`src/rtl/mcu_lsu.sv`:
```
// Load/store unit: one outstanding request, alignment check, lane steering,
// load sign/zero extension and a bounded wait for mem_ready.
module mcu_lsu #(
    parameter int unsigned ADDR_W  = 32,
    parameter int unsigned TIMEOUT = 255
) (
    input  logic              clk,
    input  logic              reset,
    input  logic              req_valid,
    output logic              req_ready,
    input  logic              req_write,
    input  logic [1:0]        req_size,
    input  logic              req_unsigned,
    input  logic [ADDR_W-1:0] req_addr,
    input  logic [31:0]       req_wdata,
    output logic              resp_valid,
    output logic [31:0]       resp_rdata,
    output logic              resp_fault,
    output logic [1:0]        resp_fault_code,
    output logic [ADDR_W-1:0] mem_addr,
    output logic [31:0]       mem_wdata,
    output logic              mem_read,
    output logic              mem_write,
    output logic [3:0]        mem_strb,
    input  logic [31:0]       mem_rdata,
    input  logic              mem_ready,
    output logic              busy
);

    localparam int unsigned DATA_W = 32;
    localparam int unsigned STRB_W = 4;
    localparam int unsigned CNT_W  = (TIMEOUT > 1) ? $clog2(TIMEOUT + 1) : 1;

    localparam logic [1:0] SIZE_BYTE = 2'b00;
    localparam logic [1:0] SIZE_HALF = 2'b01;
    localparam logic [1:0] SIZE_WORD = 2'b10;

    localparam logic [1:0] FC_NONE    = 2'b00;
    localparam logic [1:0] FC_ALIGN   = 2'b01;
    localparam logic [1:0] FC_TIMEOUT = 2'b10;

    typedef enum logic [1:0] {
        IDLE   = 2'd0,
        ACCESS = 2'd1,
        RESP   = 2'd2
    } state_t;

    state_t             state_q, state_d;
    logic               write_q, write_d;
    logic [1:0]         size_q, size_d;
    logic               unsigned_q, unsigned_d;
    logic [1:0]         offset_q, offset_d;
    logic [CNT_W-1:0]   wait_cnt_q, wait_cnt_d;

    logic               req_ready_d;
    logic               busy_d;
    logic               resp_valid_d;
    logic [DATA_W-1:0]  resp_rdata_d;
    logic               resp_fault_d;
    logic [1:0]         resp_fault_code_d;
    logic [ADDR_W-1:0]  mem_addr_d;
    logic [DATA_W-1:0]  mem_wdata_d;
    logic               mem_read_d;
    logic               mem_write_d;
    logic [STRB_W-1:0]  mem_strb_d;

    logic               misalign_c;
    logic [STRB_W-1:0]  store_strb_c;
    logic [DATA_W-1:0]  store_data_c;
    logic [DATA_W-1:0]  shifted_c;
    logic [DATA_W-1:0]  load_data_c;
    logic               timeout_hit_c;

    // Request decode: alignment, byte strobes and lane-replicated store data
    always_comb begin
        misalign_c   = 1'b0;
        store_strb_c = 4'b1111;
        store_data_c = req_wdata;
        case (req_size)
            SIZE_BYTE: begin
                store_strb_c = 4'b0001 << req_addr[1:0];
                store_data_c = {4{req_wdata[7:0]}};
            end
            SIZE_HALF: begin
                misalign_c   = req_addr[0];
                store_strb_c = 4'b0011 << req_addr[1:0];
                store_data_c = {2{req_wdata[15:0]}};
            end
            SIZE_WORD: begin
                misalign_c   = (req_addr[1:0] != 2'b00);
            end
            default: begin
                misalign_c   = 1'b1;
            end
        endcase
    end

    // Load data: shift the addressed lane down, then extend to 32 bits
    always_comb begin
        shifted_c = mem_rdata >> {offset_q, 3'b000};
        case (size_q)
            SIZE_BYTE: load_data_c = unsigned_q ? {24'd0, shifted_c[7:0]}
                                                : {{24{shifted_c[7]}}, shifted_c[7:0]};
            SIZE_HALF: load_data_c = unsigned_q ? {16'd0, shifted_c[15:0]}
                                                : {{16{shifted_c[15]}}, shifted_c[15:0]};
            default:   load_data_c = shifted_c;
        endcase
    end

    // This cycle is the TIMEOUT-th ACCESS cycle without mem_ready
    assign timeout_hit_c = (TIMEOUT != 0) && ((32'(wait_cnt_q) + 32'd1) >= TIMEOUT);

    // Next-state and next-output logic
    always_comb begin
        state_d           = state_q;
        write_d           = write_q;
        size_d            = size_q;
        unsigned_d        = unsigned_q;
        offset_d          = offset_q;
        wait_cnt_d        = wait_cnt_q;
        req_ready_d       = 1'b0;
        busy_d            = 1'b1;
        resp_valid_d      = 1'b0;
        resp_rdata_d      = '0;
        resp_fault_d      = 1'b0;
        resp_fault_code_d = FC_NONE;
        mem_addr_d        = '0;
        mem_wdata_d       = '0;
        mem_read_d        = 1'b0;
        mem_write_d       = 1'b0;
        mem_strb_d        = '0;

        case (state_q)
            IDLE: begin
                req_ready_d = 1'b1;
                busy_d      = 1'b0;
                if (req_valid && req_ready) begin
                    write_d     = req_write;
                    size_d      = req_size;
                    unsigned_d  = req_unsigned;
                    offset_d    = req_addr[1:0];
                    req_ready_d = 1'b0;
                    busy_d      = 1'b1;
                    if (misalign_c) begin
                        state_d           = RESP;
                        resp_valid_d      = 1'b1;
                        resp_fault_d      = 1'b1;
                        resp_fault_code_d = FC_ALIGN;
                    end else begin
                        state_d     = ACCESS;
                        wait_cnt_d  = '0;
                        mem_read_d  = ~req_write;
                        mem_write_d = req_write;
                        mem_addr_d  = {req_addr[ADDR_W-1:2], 2'b00};
                        mem_wdata_d = store_data_c;
                        mem_strb_d  = req_write ? store_strb_c : 4'b1111;
                    end
                end
            end
            ACCESS: begin
                if (mem_ready) begin
                    state_d      = RESP;
                    resp_valid_d = 1'b1;
                    resp_rdata_d = write_q ? '0 : load_data_c;
                end else begin
                    wait_cnt_d = wait_cnt_q + CNT_W'(1);
                    if (timeout_hit_c) begin
                        state_d           = RESP;
                        resp_valid_d      = 1'b1;
                        resp_fault_d      = 1'b1;
                        resp_fault_code_d = FC_TIMEOUT;
                    end else begin
                        mem_read_d  = mem_read;
                        mem_write_d = mem_write;
                        mem_addr_d  = mem_addr;
                        mem_wdata_d = mem_wdata;
                        mem_strb_d  = mem_strb;
                    end
                end
            end
            RESP: begin
                state_d     = IDLE;
                req_ready_d = 1'b1;
                busy_d      = 1'b0;
            end
            default: begin
                state_d     = IDLE;
                req_ready_d = 1'b1;
                busy_d      = 1'b0;
            end
        endcase
    end

    // State, captured request and registered outputs
    always_ff @(posedge clk or posedge reset) begin
        if (reset) begin
            state_q         <= IDLE;
            write_q         <= 1'b0;
            size_q          <= 2'b00;
            unsigned_q      <= 1'b0;
            offset_q        <= 2'b00;
            wait_cnt_q      <= '0;
            req_ready       <= 1'b1;
            busy            <= 1'b0;
            resp_valid      <= 1'b0;
            resp_rdata      <= '0;
            resp_fault      <= 1'b0;
            resp_fault_code <= FC_NONE;
            mem_addr        <= '0;
            mem_wdata       <= '0;
            mem_read        <= 1'b0;
            mem_write       <= 1'b0;
            mem_strb        <= '0;
        end else begin
            state_q         <= state_d;
            write_q         <= write_d;
            size_q          <= size_d;
            unsigned_q      <= unsigned_d;
            offset_q        <= offset_d;
            wait_cnt_q      <= wait_cnt_d;
            req_ready       <= req_ready_d;
            busy            <= busy_d;
            resp_valid      <= resp_valid_d;
            resp_rdata      <= resp_rdata_d;
            resp_fault      <= resp_fault_d;
            resp_fault_code <= resp_fault_code_d;
            mem_addr        <= mem_addr_d;
            mem_wdata       <= mem_wdata_d;
            mem_read        <= mem_read_d;
            mem_write       <= mem_write_d;
            mem_strb        <= mem_strb_d;
        end
    end

endmodule

```
`config.mk`:
```
export PLATFORM = ihp-sg13g2
export DESIGN_NAME = mcu_lsu
export DESIGN_NICKNAME = d
export VERILOG_FILES = /design/src/rtl/mcu_lsu.sv
export SDC_FILE = /design/constraint.sdc
export NUM_CORES = 1
export LEC_CHECK = 0
export ABC_AREA = 1
export BUFFER_PORTS_ARGS = -buffer_cell sg13g2_buf_1
export CORE_MARGIN = 18
export CORE_UTILIZATION = 52
export DETAILED_ROUTE_END_ITERATION = 16
export PLACE_DENSITY = 0.82
export SKIP_LAST_GASP = 1
export SYNTH_ARGS = -nofsm -noshare
export SYNTH_HDL_FRONTEND = slang
export SYNTH_SLANG_ARGS = --single-unit
```
`constraint.sdc`:
```
create_clock -name clk -period 3.3 [get_ports clk]
set_clock_uncertainty 0.15 [all_clocks]
set_input_delay 0.66 -clock clk [delete_from_list [all_inputs] [get_ports clk]]
set_output_delay 0.66 -clock clk [all_outputs]
set_load 0.05 [all_outputs]
```
* Word-level counts from Yosys, hierarchy flattened
Index checks and enable logic that the tools add are counted.
Word-level totals: register bits 124, word-level logic and storage cells 97, output and inout bits 108, input bits 104
Operators by class: bitwise operators 1, order comparisons 1, multiplexer cells 56, shift operators 3, $add $sub $neg 2, equal/unequal tests 8, reductions and logical operators 9
Operators by type and width (count):
- two-way mux 32 bit | 11
- one-hot mux 32 bit (2 select lines) | 4
- >> shifter 32 x 5 -> 32 bit | 1
- two-way mux 8 bit | 3
- two-way mux 4 bit | 5
- one-hot mux 4 bit (2 select lines) | 2
- one-hot mux 8 bit (2 select lines) | 1
- two-way mux 1 bit | 15
- two-way mux 2 bit | 6
- one-hot mux 1 bit (2 select lines) | 6
- adder 8 x 1 -> 9 bit (second input constant) | 1
- >= comparator 9 x 8 -> 1 bit (second input constant) | 1
- adder 8 x 1 -> 8 bit (second input constant) | 1
- one-hot mux 2 bit (2 select lines) | 2
- == test 2 x 1 -> 1 bit (second input constant) | 3
- zero test 2 bit | 3
- != test 2 bit (second input constant) | 3
- AND reduction 2 bit | 2
- AND reduction 4 bit | 1
- nonzero test 2 bit | 2
- left shift 1 x 2 -> 4 bit (first input constant) | 1
- left shift 2 x 2 -> 4 bit (first input constant) | 1
- != test 3 bit (second input constant) | 1
- one-hot mux 1 bit (3 select lines) | 1
- other kinds (3) | 3

* Depth between registers and ports, before layout
Gate-level depths: netlist of run 1.
depth after elaboration 6, mapped depth 11, gate-level depth less buffers 8

* Worst setup path after synthesis of run 1
OpenSTA, ideal clock, no wires.
kind input-to-reg, start point in req_size[1], end point reg mem_addr[10], arrival 1.338 ns, buffers on the path 3, data required time 3.022 ns, cell stages on the path 10, slack 1.684 ns, path through buf_2 > inv_1 > nand2_1 > nand2_1 > nand2_2 > inv_2 > buf_8 > buf_4 > nand2_1 > o21ai_1
Between the ends: longest elaborated chain between the ends 5
RTL lines:
- start, declared | line 12 | input logic [1:0] req_size,
- == test 2 bit, or another cell as far along | line 79 | case (req_size)
- one-hot mux 1 bit (3 select lines) (*) | line 79
- two-way mux 32 bit (*) | line 144 | if (misalign_c) begin
- two-way mux 32 bit (*) | line 137 | if (req_valid && req_ready) begin
- one-hot mux 32 bit (2 select lines) (*) | line 133 | case (state_q)
- end signal, assigned | line 227 | mem_addr <= mem_addr_d;
- end, declared | line 20 | output logic [ADDR_W-1:0] mem_addr,
Mark *: on every way between the ends. The rest lies on a longest branch, timed or not. A chain may end at the register's enable or synchronous reset.

* Final worst setup path of run 1
start point in req_addr[0], end point reg mem_addr[9]
Between the ends: longest elaborated chain between the ends 5
RTL lines:
- start, declared | line 14 | input logic [ADDR_W-1:0] req_addr,
- nonzero test 2 bit | line 90 | misalign_c = (req_addr[1:0] != 2'b00);
- one-hot mux 1 bit (3 select lines) (*) | line 79
- two-way mux 32 bit (*) | line 144
- two-way mux 32 bit (*) | line 137
- one-hot mux 32 bit (2 select lines) (*) | line 133
Marks and branches as above.

==> results of run 1 <==
layout by cell type (no fill, tap or decap):
cell type	instances
nor3_2	1
buf_8	33
dfrbpq_1	122
o21ai_1	98
nand2b_2	1
xnor2_1	1
tielo	2
nand3b_1	2
buf_1	275
a22oi_1	2
nand2_2	4
nor3_1	7
inv_1	88
inv_2	4
nor2_2	5
nor2b_1	17
or2_1	1
a21oi_1	38
nand2_1	121
nand3_1	34
inv_8	1
mux2_1	15
nor2_1	39
buf_16	16
nand2b_1	19
nor2b_2	9
through the flow:
step	utilization	instance area, µm²	std cells
final	0.6870	13700	955
after global routing	0.6870	13700	955
after CTS	0.6870	13700	955
after detailed placement	0.6099	12160	900
after global placement	0.6099	12160	900
after floorplan	-	10650	665
cell usage after synthesis (all sizes together):
cell    instances  share of area
o21ai          98          0.084
a21oi          38          0.032
nand2         125          0.087
nor3            8         0.0075
nand3b          2         0.0024
buf            40          0.046
xnor2           1         0.0014
nand3          34          0.029
a22oi           2         0.0020
inv            87          0.046
nor2           44          0.032
nand2b         20          0.018
dfrbpq        122           0.56
nor2b          26          0.025
tielo           1        0.00068
mux2           15          0.026
or2             1        0.00085
layout make-up:
| cell class | count | area, µm² | area share |
|---|---|---|---|
| sequential | 122 | 5977 | 0.4363 |
| multi-input combinational | 414 | 3680 | 0.2686 |
| timing repair buffer | 275 | 1996 | 0.1457 |
| clock buffer | 49 | 1504 | 0.1098 |
| inverter | 87 | 493.5 | 0.03603 |
| clock inverter | 6 | 32.66 | 0.002384 |
| tie | 2 | 14.52 | 0.001060 |
flip-flops by register name, indices dropped and copies added, names as in the netlist, 2 cells and up:
| signal | cells |
|---|---|
| resp_rdata | 32 |
| state_q | 2 |
| mem_strb | 4 |
| resp_fault_code | 2 |
| offset_q | 2 |
| wait_cnt_q | 8 |
| size_q | 2 |
| mem_wdata | 32 |
| mem_addr | 30 |
logic make-up after synthesis:
group / count (synthesis) / synth area share
flops: 122 / 0.5615
buf+inv: 127 / 0.09206
other cells: 1 / 0.0006819
simple gates: 260 / 0.2008
compound gates: 138 / 0.1180
xor+xnor: 1 / 0.001364
mux: 15 / 0.02557
worst paths after layout:
kind                          startpoint              to  slack, ns  depth (start not counted)
min                        mem_wdata[20]   mem_wdata[20]       0.14                          2
min in group asynchronous          reset    mem_addr[12]       0.49                          2
max reg2reg                  offset_q[0]  resp_rdata[28]       1.48                         11
min reg2reg                mem_wdata[20]   mem_wdata[20]       0.14                          2
max in group asynchronous          reset   mem_wdata[21]       1.76                          5
max                          req_addr[0]     mem_addr[9]       1.39                         11
metal layers:
| metal | global-route usage | part of all wire | up-vias |
|---|---|---|---|
| Metal3 | 0.1544 | 0.43 | 131 |
| Metal1 | - | - | 2783 |
| Metal5 | 0 | 0 | - |
| Metal4 | 0.0005659 | 0.029 | 0 |
| Metal2 | 0.2668 | 0.54 | 2422 |
power by group:
group	switching, mW	total (mW)	internal, mW
Combinational	0.744	1.08	0.333
Sequential	0.0683	2.34	2.28
Clock	0.575	2.01	1.44
Total	1.39	5.44	4.05
critical path: stages:
cell     delay [ns]
buf_1          0.12
nor2_1         0.12
nand2_1        0.09
nand2_1        0.07
nand2_2        0.15
inv_2          0.10
buf_1          0.16
buf_1          0.20
buf_1          0.20
nand2_1        0.08
o21ai_1        0.05
==> impl_metrics.toml, run 1 <==
[sta]
worst-slew-pin-transition_ns = 0.2985
fin_hold_ws_ns = 0.1409
setup_slack_ns = 1.385
fin_crit_ns = 1.915
period_share = 0.5802
rsz0062_at_grt = "no"
tns_ns = 0
finalSetupViolations = 0
timing.slew.headroom = 0.8810
hold_viol = 0
slew_viol_final = 0
max_freq_mhz = 522.3
drv_fanout = 1

[clocking]
cts_sinks = 122
cts_resized = 0
clockRootBuffer = "buf_8"
cts_max_level = 5
cts_tree = "built"
holdBufCountCts = 0
cts_setup_buffers = 0
clkTransAtPathRegs_ns = 0.02
clk_latency_ns = 0.36
cts_buffers = 49
cts_buffer_depth = 3

[route]
dr_wl_metal3_um = 10760
wl_metal2_um = 13360
drcViolationCount = 0
num_vias = 5336
drtPass1Iterations = 4
drt_iter0_markers = 309
via_per_inst = 5.587
route.metal4.wl_um = 719
postRouteAntennaNets = 0
drt-wirelength-per-cell_um = 26.01
wirelength_um = 24840

[power]
peakVddDrop_uv = 7482
pwr_density_cell_nw_per_um2 = 396.9
p_leak_nw = 485.9
power_mw = 5.436

[floorplan]
initial_utilization = 0.5338
rows = 37
tap_cells = 0
die_area_um2 = 32060
die_w_um = 179.1
die_y_um = 179.1
coreArea_um2 = 19940
boundaryPins = 212

[setup_path]
cp-start-kind = "primary input"
critical_path_class = "primary input to register"
worstPathMaxFanout = 8
critical_path_arrival_ns = 1.99
required_ns = 3.38
cp-end-kind = "register"

[outcome]
violations = "fanout limit"
outcome = "finished with violations"

[synth]
synth_area_um2 = 10640
synth-seq-cells = 122
synthDistinctLibCells = 28
seq_area_frac_synth = 0.5615
avgSynthCellArea_um2 = 16.03
ys_warn_count = 1
synthCells = 664

[grt]
grt_pass1_vias = 5316
antenna_found_initial = 0
grtUsageTotal = 0.1023
grt_max_degree = 17
grt.overflow.total = 0
grt_pass1_wl_um = 37140

[place]
place_ws_ns = 1.074
globalplace.congestion = 0.5877
dpl.hpwl_um = 19120
io_buffers = 209

[layout]
fill_cells = 945
area_growth_pct = 28.69
n_antenna_cell = 0
fin_nets = 1055
drive_above_1_share = 0.07749

[run]
drv_cap = 0

[worst_hold_path]
hold_path.class = "register to register"
Note: power is estimated with default switching activity, not from simulation.
==> run 2: changes to the inputs <==
CORE_UTILIZATION = 47   (was 52)
PLACE_DENSITY = 0.79   (was 0.82)
clock period = 1.6 ns   (was 3.3 ns; I/O delays follow)
==> impl_metrics.toml, run 2 (synthesized netlist as in run 1, its figures left out) <==
[outcome]
outcome = "finished with violations"
violations = "fanout limit"

[power]
seqPwrFrac = 0.428
peakVddDrop_uv = 15120
p_int_mw = 8.431
p_sw_frac = 0.2562
p_sw_mw = 2.904
pwr-share-clk = 0.367
pwr_density_cell_nw_per_um2 = 784.5
p_leak_nw = 596.4
pwr-share-comb = 0.205

[layout]
multi_input_area_um2 = 3680
fill_cells = 1060
reg_top3 = "mem_wdata: 32 flops, resp_rdata: 32 flops, mem_addr: 30 flops"
n_antenna_cell = 0
fin_nets = 1102
seq_area_um2 = 5977
drive_above_1_share = 0.08782
fin_cells = 1002
final_cell_mix = "buf_1 (275), dfrbpq_1 (122), nand2_1 (121), o21ai_1 (98), inv_1 (87)"
area_growth_pct = 35.75
layout_commonest_cell = "buf_1"

[route]
drtPass1Iterations = 4
wirelength_um = 26730
routed.top_layer = "Metal5"
route.metal4.wl_um = 1478
via_per_inst = 5.607
postRouteAntennaNets = 0
drt-wirelength-per-cell_um = 26.68
drt_iter0_markers = 357
dr_wl_metal3_um = 11770
drcViolationCount = 0
num_vias = 5618
wl_metal2_um = 13480

[setup_path]
cp_top_family = "buffers and inverters"
cp.buffers_inverters = 6
cp-start-kind = "primary input"
critical_path_class = "primary input to register"
critical_path_arrival_ns = 1.60
required_ns = 1.66
cp-end-kind = "register"
crit_path_top_delay_cell = "dlygate4sd3_1"
cp_common_cell = "buf_2"
critical_path.cell_chain = "dlygate4sd3_1 > buf_1 > nand2b_2 > inv_4 > nand2_1 > buf_2 > buf_2 > buf_2 > o21ai_1"
critical-path-max-stage-delay_ns = 0.36
worstPathMaxFanout = 8

[sta]
period_share = 0.9582
hold_viol = 0
tns_ns = 0
fin_crit_ns = 1.533
max_freq_mhz = 652.3
slew_viol_final = 0
finalSetupViolations = 0
timing.slew.headroom = 0.8689
worst-slew-pin-transition_ns = 0.3286
setup_slack_ns = 0.06689
drv_fanout = 1

[clocking]
cts_buffer_depth = 3
cts_sinks = 122
cts_max_level = 5
clockRootBuffer = "buf_8"
clkTransAtPathRegs_ns = 0.02
clk_latency_ns = 0.36
cts_setup_buffers = 0
cts_buffers = 49
cts_tree = "built"

[grt]
grt_pass1_vias = 5692
grt_max_degree = 17
grt_pass1_wl_um = 40020
grtUsageTotal = 0.1021
antenna_found_initial = 0
grt.overflow.total = 0

[run]
drv_cap = 0

[floorplan]
coreArea_um2 = 22150
boundaryPins = 212
die_w_um = 186.5
die_y_um = 186.5
initial_utilization = 0.4805
rows = 39
die_area_um2 = 34780
tap_cells = 0

[place]
dp_cells = 913
place_ws_ns = 0.04156
globalplace.congestion = 0.6067
io_buffers = 209
dpl.hpwl_um = 19950

[worst_hold_path]
hold_path.class = "primary input to register"
==> run 2: cell types whose count changed in the layout (fill, tap and decap cells not counted), sizes merged <==
cell / change
buf: +13
dlygate4sd3: +34
==> run 2: layer usage <==
layer   up-vias  global-route usage
Metal5        -                   0
Metal4        2            0.005278
Metal3      197              0.1558
Metal2     2540              0.2589
Metal1     2879                   -
==> run 2: repair_timing <==
action,in CTS,in global routing
hold buffers,34,0
resized for setup,0,3
endpoints found under the hold margin,34,0
setup endpoints to repair,0,7
==> run 2: final cells by class <==
class | instances | area share
clock buffers | 49 | 0.1041
tie cells | 2 | 0.001005
flip-flops and latches | 122 | 0.4137
repair buffers | 322 | 0.1895
inverters | 87 | 0.03479
clock inverters | 6 | 0.002260
multi-input cells | 414 | 0.2547
==> run 2: path summary, 6_finish.rpt <==
check	start	end	slack [ns]	cells after the start
max in group asynchronous	reset	mem_wdata[18]	0.82	4
max	mem_ready	mem_addr[12]	0.07	9
max reg2reg	state_q[0]	mem_addr[12]	0.15	8
min	req_wdata[5]	mem_wdata[5]	0.02	3
min in group asynchronous	reset	mem_addr[16]	0.06	2
min reg2reg	mem_strb[1]	mem_strb[1]	0.14	2
==> run 2: through the flow <==
| stage | power, mW | util | instance area (µm²) | hold slack, ns |
|---|---|---|---|---|
| 6_report | 11.33 | 0.6523 | 14450 | 0.01658 |
| 5_1_grt | 11.75 | 0.6523 | 14450 | 0.01354 |
| 4_1_cts | 11.31 | 0.6520 | 14440 | 0.002017 |
| 3_5_place_dp | 7.117 | 0.5575 | 12350 | 0.1356 |
| 3_3_place_gp | 7.077 | 0.5569 | 12330 | 0.1306 |
| 2_1_floorplan | 6.648 | - | 10660 | 0.1156 |
==> run 2: power groups by stage <==
stage / clock network (mW) / registers (mW) / logic, mW
final: 4.16 / 4.85 / 2.32
after global routing: 4.34 / 4.89 / 2.52
after CTS: 4.16 / 4.85 / 2.30
after detailed placement: 0 / 4.88 / 2.24
after global placement: 0 / 4.87 / 2.20
after floorplan: 0 / 5.27 / 1.37
==> run 2: worst register-to-register path: stages (launching register included) <==
cell and delay (ns):
dfrbpq_1 0.19, nor2b_2 0.18, nand2b_2 0.13, inv_4 0.07
nand2_1 0.07, buf_2 0.14, buf_2 0.11, buf_2 0.12
o21ai_1 0.15
